$ cat config.mk
export PLATFORM = asap7
export DESIGN_NAME = fifo
export DESIGN_NICKNAME = d
export VERILOG_FILES = /design/src/rtl/fifo.sv
export SDC_FILE = /design/constraint.sdc
export NUM_CORES = 1
export LEC_CHECK = 0
export BUFFER_PORTS_ARGS = -buffer_cell BUFx2_ASAP7_75t_R
export CAP_MARGIN = 40
export CORE_MARGIN = 1.5
export CORE_UTILIZATION = 64
export CORNER = TC
export DETAILED_ROUTE_END_ITERATION = 7
export GPL_ROUTABILITY_DRIVEN = 0
export PLACE_DENSITY = 0.94
export SYNTH_ARGS = -nofsm -noshare
export SYNTH_HDL_FRONTEND = slang
export SYNTH_SLANG_ARGS = --single-unit
$ cat constraint.sdc
# times in ps, capacitances in fF
create_clock -name clk -period 600 [get_ports clk]
set_input_delay 60 -clock clk [delete_from_list [all_inputs] [get_ports clk]]
set_output_delay 60 -clock clk [all_outputs]
set_load 3 [all_outputs]
$ cat src/rtl/fifo.sv
// Synchronous single-clock FIFO with registered read data.
// Depth is 2**ADDR_WIDTH words of BUS_WIDTH bits. The read and write pointers
// carry one extra MSB so that a full FIFO and an empty one can be told apart.
// Optional feature: define FIFO_LEVEL_EN to add a 'level' output that reports
// the current occupancy (0..DEPTH).
module fifo #(
    parameter int BUS_WIDTH  = 16,
    parameter int ADDR_WIDTH = 2
) (
    input  logic                 clk,
    input  logic                 rst_n,
    input  logic [BUS_WIDTH-1:0] wr_data,
    input  logic                 wr,
    input  logic                 rd,
    output logic [BUS_WIDTH-1:0] rd_data,
    output logic                 full,
    output logic                 empty_n
`ifdef FIFO_LEVEL_EN
    ,
    output logic [ADDR_WIDTH:0]  level
`endif
);

    localparam int DEPTH = 2 ** ADDR_WIDTH;

    logic [BUS_WIDTH-1:0] mem [DEPTH];

    logic [ADDR_WIDTH:0]  wrPtr_q, wrPtr_d;
    logic [ADDR_WIDTH:0]  rdPtr_q, rdPtr_d;
    logic [BUS_WIDTH-1:0] rdData_q, rdData_d;

    logic wrAccept;
    logic rdAccept;

    // Status flags come straight from the registered pointers, so they
    // change in the cycle after the edge that moved a pointer.
    always_comb begin
        full    = (wrPtr_q[ADDR_WIDTH] != rdPtr_q[ADDR_WIDTH]) &&
                  (wrPtr_q[ADDR_WIDTH-1:0] == rdPtr_q[ADDR_WIDTH-1:0]);
        empty_n = (wrPtr_q != rdPtr_q);
    end

    // A read is taken whenever data is present. A write is taken when there
    // is room, or when the FIFO is full but a read frees a slot this edge.
    always_comb begin
        rdAccept = rd && empty_n;
        wrAccept = wr && (!full || rdAccept);
    end

    // Next-state for pointers and the read data register; unaccepted
    // requests leave everything (including rd_data) untouched.
    always_comb begin
        wrPtr_d  = wrPtr_q;
        rdPtr_d  = rdPtr_q;
        rdData_d = rdData_q;
        if (wrAccept) begin
            wrPtr_d = wrPtr_q + 1'b1;
        end
        if (rdAccept) begin
            rdPtr_d  = rdPtr_q + 1'b1;
            rdData_d = mem[rdPtr_q[ADDR_WIDTH-1:0]];
        end
    end

    // Pointer and read-data registers; reset clears them without a clock.
    always_ff @(posedge clk or negedge rst_n) begin
        if (!rst_n) begin
            wrPtr_q  <= '0;
            rdPtr_q  <= '0;
            rdData_q <= '0;
        end else begin
            wrPtr_q  <= wrPtr_d;
            rdPtr_q  <= rdPtr_d;
            rdData_q <= rdData_d;
        end
    end

    // Storage array is deliberately not reset; the pointers define validity.
    always_ff @(posedge clk) begin
        if (wrAccept) begin
            mem[wrPtr_q[ADDR_WIDTH-1:0]] <= wr_data;
        end
    end

    assign rd_data = rdData_q;

`ifdef FIFO_LEVEL_EN
    assign level = wrPtr_q - rdPtr_q;
`endif

endmodule

Word-level counts from Yosys, hierarchy flattened --
Memories as Yosys holds them, arrays and structs flattened. A register that Yosys moved wholly into a read port is not among the register bits. Cells that the tools add are included.
Word-level totals: output and inout port bits 18, bits of input ports 20, logic and storage cells 16, bits in registers 6, RAM bits 64, memories 1
Memory list:
- mem | words 4, bits a word 16, rd ports 1, clocked after memory_dff 1, wr ports 1, RTL line 26 | logic [BUS_WIDTH-1:0] mem [DEPTH];
Cells by class: mux-type cells 2, reductions and logical operators 6, $add $sub $neg 2, eq/ne operators 3
Operators with widths (number):
- $add A3 B1 Y3 const B | 2
- $logic_and A1 B1 Y1 | 3
- $ne A3 B3 Y1 | 1
- $eq A2 B2 Y1 | 1
- $logic_not A1 Y1 | 2
- $mux W1 | 2
- $logic_or A1 B1 Y1 | 1
- $ne A1 B1 Y1 | 1

Longest topological paths before layout --
word-level depth 7, mapped depth 8, depth with buffers taken out 4

Worst setup path before layout --
No wires, ideal clock.
path kind register to register, from register wrPtr_q[1], to memory mem[1][10], path slack 338.7 ps, buffers on the path 3, library setup time 19.8 ps, clock period less this slack 261.3 ps, required time 580.2 ps, arrival time 241.4 ps, cell stages (with the launch flop) 8, path through DFFASRHQNx1 > BUFx6f > XOR2x2 > OR4x1 > BUFx6f > NAND2x2 > BUFx3 > AO21x1
On the way: longest elaborated chain between the ends 7, elaborated cells on any way between the ends 9, those cells by class eq/ne (2); mux (2); reduce/logical (5)
RTL lines:
- from (decl) | RTL line 28 | logic [ADDR_WIDTH:0] wrPtr_q, wrPtr_d;
- from (signal assigned) | RTL line 72 | wrPtr_q <= wrPtr_d;
- $eq A2 B2 Y1 | RTL line 39 | (wrPtr_q[ADDR_WIDTH-1:0] == rdPtr_q[ADDR_WIDTH-1:0]);
- $logic_and A1 B1 Y1 | RTL line 38 | full = (wrPtr_q[ADDR_WIDTH] != rdPtr_q[ADDR_WIDTH]) &&
- $logic_not A1 Y1 | RTL line 47 | wrAccept = wr && (!full || rdAccept);
- $logic_or A1 B1 Y1 | RTL line 47
- $logic_and A1 B1 Y1 | RTL line 47
- $mux W1 | RTL line 80 | if (wrAccept) begin
- $mux W1 (not written as such) | RTL line 81 | mem[wrPtr_q[ADDR_WIDTH-1:0]] <= wr_data;
- to (decl) | RTL line 26
Several ways; a longest one is shown, not always the timed one.

Final worst setup path --
from register rdPtr_q[1], to memory mem[2][12]
On the way: longest elaborated chain between the ends 7, elaborated cells on any way between the ends 9, those cells by class eq/ne (2); mux (2); reduce/logical (5)
RTL lines:
- from (decl) | RTL line 29 | logic [ADDR_WIDTH:0] rdPtr_q, rdPtr_d;
- from (signal assigned) | RTL line 73 | rdPtr_q <= rdPtr_d;
- $eq A2 B2 Y1 | RTL line 39
- $logic_and A1 B1 Y1 | RTL line 38
- $logic_not A1 Y1 | RTL line 47
- $logic_or A1 B1 Y1 (*) | RTL line 47
- $logic_and A1 B1 Y1 (*) | RTL line 47
- $mux W1 (*) | RTL line 80
- $mux W1 (not written as such) (*) | RTL line 81
Every way passes the cells marked *; elsewhere a longest branch is shown, timed or not.

==> impl_metrics.json <==
{
  "synth_area_um2": 58.73,
  "worstPathCellList": "BUFx6f, XOR2x2, OR4x1, NAND2x2, AO21x1",
  "synth_area_leader_cell": "DFFHQNx1",
  "avgSynthCellArea_um2": 0.1285,
  "max_stage_delay_ps": 107,
  "whs_ps": 9.521,
  "synthTopCellsByCount": "85 x INVx1, 64 x DFFHQNx1, 53 x AND3x1, 38 x AO21x1, 35 x OR3x1",
  "required_ps": 654,
  "drt-initial-drc-count": 101,
  "arrival_ps": 460,
  "grt_max_degree": 69,
  "rsz0062_at_grt": "no",
  "rr_worst_depth": 5,
  "drive_above_1_share_pct": 29.37,
  "synthTopCellsByArea": "DFFHQNx1 32%, DFFASRHQNx1 14%, AND3x1 7.9%",
  "skew_ps": 6.475,
  "drt-pass1-iter-count": 4,
  "power.total_uw": 926.1,
  "multi_input_area_um2": 24.96,
  "ys_warn_count": 1,
  "async_reset_ff_share_pct": 25.58,
  "ir_worst_vdd_mv": 5.622,
  "synth.top_cell.area_share_pct": 31.78,
  "post-route-period-util_pct": 67.65,
  "tns_ps": 0,
  "core.rowCount": 35,
  "numPortBuffers": 37,
  "post-route-min-period_ps": 405.9,
  "tightestPinTransition_ps": 206.5,
  "syn_inst": 457,
  "via_per_inst": 7.094,
  "clock_path_buffers": 2,
  "criticalPathCategory": "reg2reg",
  "max_freq_ghz": 2.464,
  "cp-end-kind": "register",
  "core_area_um2": 90.32,
  "cts_resized": 0,
  "ys_types": 26,
  "wl_m2_um": 376,
  "r2r-end": "mem[2][12]$_DFFE_PP_",
  "power_density_nw_per_um2": 14550,
  "wl_m4_um": 129,
  "cp_max_fo": 68,
  "grt_pass1_vias": 3718,
  "slowest_stage": "OR4x1",
  "grt_overflow": 0,
  "status": "finished, final reports clean",
  "dp.final_hpwl_um": 739,
  "clk_latency_ps": 68,
  "clk_pin_slew_ps": 44,
  "dp_slack_ps": 193.0,
  "die_x_um": 12.58,
  "post_cts.repair.setup_buffers": 0,
  "cts_tree": "done",
  "hold_class": "in2async",
  "synth-seq-cells": 86,
  "hold_viol_final": 0,
  "ys.flop_type": "DFFHQNx1",
  "synth_most_common_cell": "INVx1",
  "r2r-start": "rdPtr_q[1]$_DFFE_PN0P_",
  "finalSetupViolCount": 0,
  "ctsHoldBuffers": 1,
  "die_area_um2": 158.2,
  "relSlewSlack_pct": 35.46,
  "dr_wl_m3_um": 556,
  "p_leak_nw": 48.31,
  "ff_latch_area_um2": 27.00,
  "diodes": 0,
  "slew_violations": 0,
  "cts_max_level": 3,
  "routed_wl_um": 1092,
  "grt_pass1_wl_um": 1777,
  "r2r_setup_slack_ps": 194,
  "ios": 38,
  "max_cap_violations": 0,
  "layout.nets": 519,
  "ant_nets": 0,
  "vias": 4072,
  "startpoint_type": "register",
  "dpl_cell_area_um2": 61.70,
  "areaGrowthSynthToFinish_pct": 8.417,
  "die_y_um": 12.58,
  "start_util_pct": 65.02,
  "numCtsBuffers": 9,
  "nFillCells": 425,
  "clock-root-buffer": "BUFx2",
  "yosysSeqAreaShare_pct": 45.98,
  "grt_use_total_pct": 8.418,
  "design_area_um2": 63.67,
  "clock_sinks": 86,
  "post_drt_wl_per_cell_um": 1.902,
  "fin_ws_ps": 194.1,
  "drc_errors": 0
}
[layout by cell type (no fill, tap or decap), types with 10 or more instances in the layout]
master,n
OA21x2,33
DFFHQNx1,64
OA211x2,32
INVx1,85
DFFASRHQNx1,22
AO21x2,10
OR3x1,35
AO21x1,38
BUFx2,47
NAND2x1,32
AND3x1,53
TIEHIx1,22
[state kept, by name (all words and copies together), names as in the netlist]
signal,flops
rdPtr_q,3
rd_data,16
wrPtr_q,3
mem,64
[worst max path at each step]
| stage | start | end |
|---|---|---|
| 3_5_place_dp | rdPtr_q[1]$_DFFE_PN0P_ | mem[0][6]$_DFFE_PP_ |
| 3_3_place_gp | rdPtr_q[1]$_DFFE_PN0P_ | mem[0][6]$_DFFE_PP_ |
| 4_1_cts | rdPtr_q[1]$_DFFE_PN0P_ | mem[0][7]$_DFFE_PP_ |
| 5_1_grt | rdPtr_q[1]$_DFFE_PN0P_ | mem[0][7]$_DFFE_PP_ |
| 6_report | rdPtr_q[1]$_DFFE_PN0P_ | mem[2][12]$_DFFE_PP_ |
| 2_1_floorplan | wrPtr_q[1]$_DFFE_PN0P_ | mem[1][10]$_DFFE_PP_ |
[worst max-delay path, delay by kind of cell, from the launching register on]
kind | cells | cell delay [ps]
xor+xnor | 1 | 48
simple gates | 2 | 192
flops | 1 | 68
compound gates | 1 | 34
buf+inv | 1 | 41
[where the power goes]
| group | total (mW) | switching (mW) | internal, mW |
|---|---|---|---|
| combinational | 0.451 | 0.226 | 0.226 |
| clock | 0.112 | 0.0623 | 0.0494 |
| sequential | 0.363 | 0.0438 | 0.319 |
[metal layers]
metal  part of all wire (%)  global-route usage, %  vias to the layer above
M7                        0                      0                        -
M6                        0                      0                        0
M5                      2.7                  2.273                        0
M4                       12                  2.308                       32
M3                       51                  17.64                      315
M2                       34                  18.65                     2168
M1                        -                      -                     1557
[kinds of logic (layout without fill, tap and decap cells)]
group	Yosys count	in the layout	share of synthesized area, %
xor gates and xnor gates	10	10	2.756
other	1	22	0.07448
DFF	86	86	45.98
AOI/OAI and AO/OA	115	115	20.08
and+or+nand+nor	129	129	19.66
buffers and inverters	116	142	11.44
[metrics by stage]
step | utilization, % | cells
2_1_floorplan | - | 478
3_3_place_gp | 68.31 | 557
3_5_place_dp | 68.31 | 557
4_1_cts | 70.49 | 574
5_1_grt | 70.49 | 574
6_report | 70.49 | 574
[area by class of cell]
type	instances	share of cell area [%]
Inverter	85	5.839
Multi-Input combinational cell	254	39.20
Tap cell	70	3.206
Timing Repair Buffer	41	4.855
Sequential cell	86	42.41
Clock buffer	12	2.359
Clock inverter	4	0.6183
Tie cell	22	1.511
No activity file was read; power rests on OpenSTA's default activity.
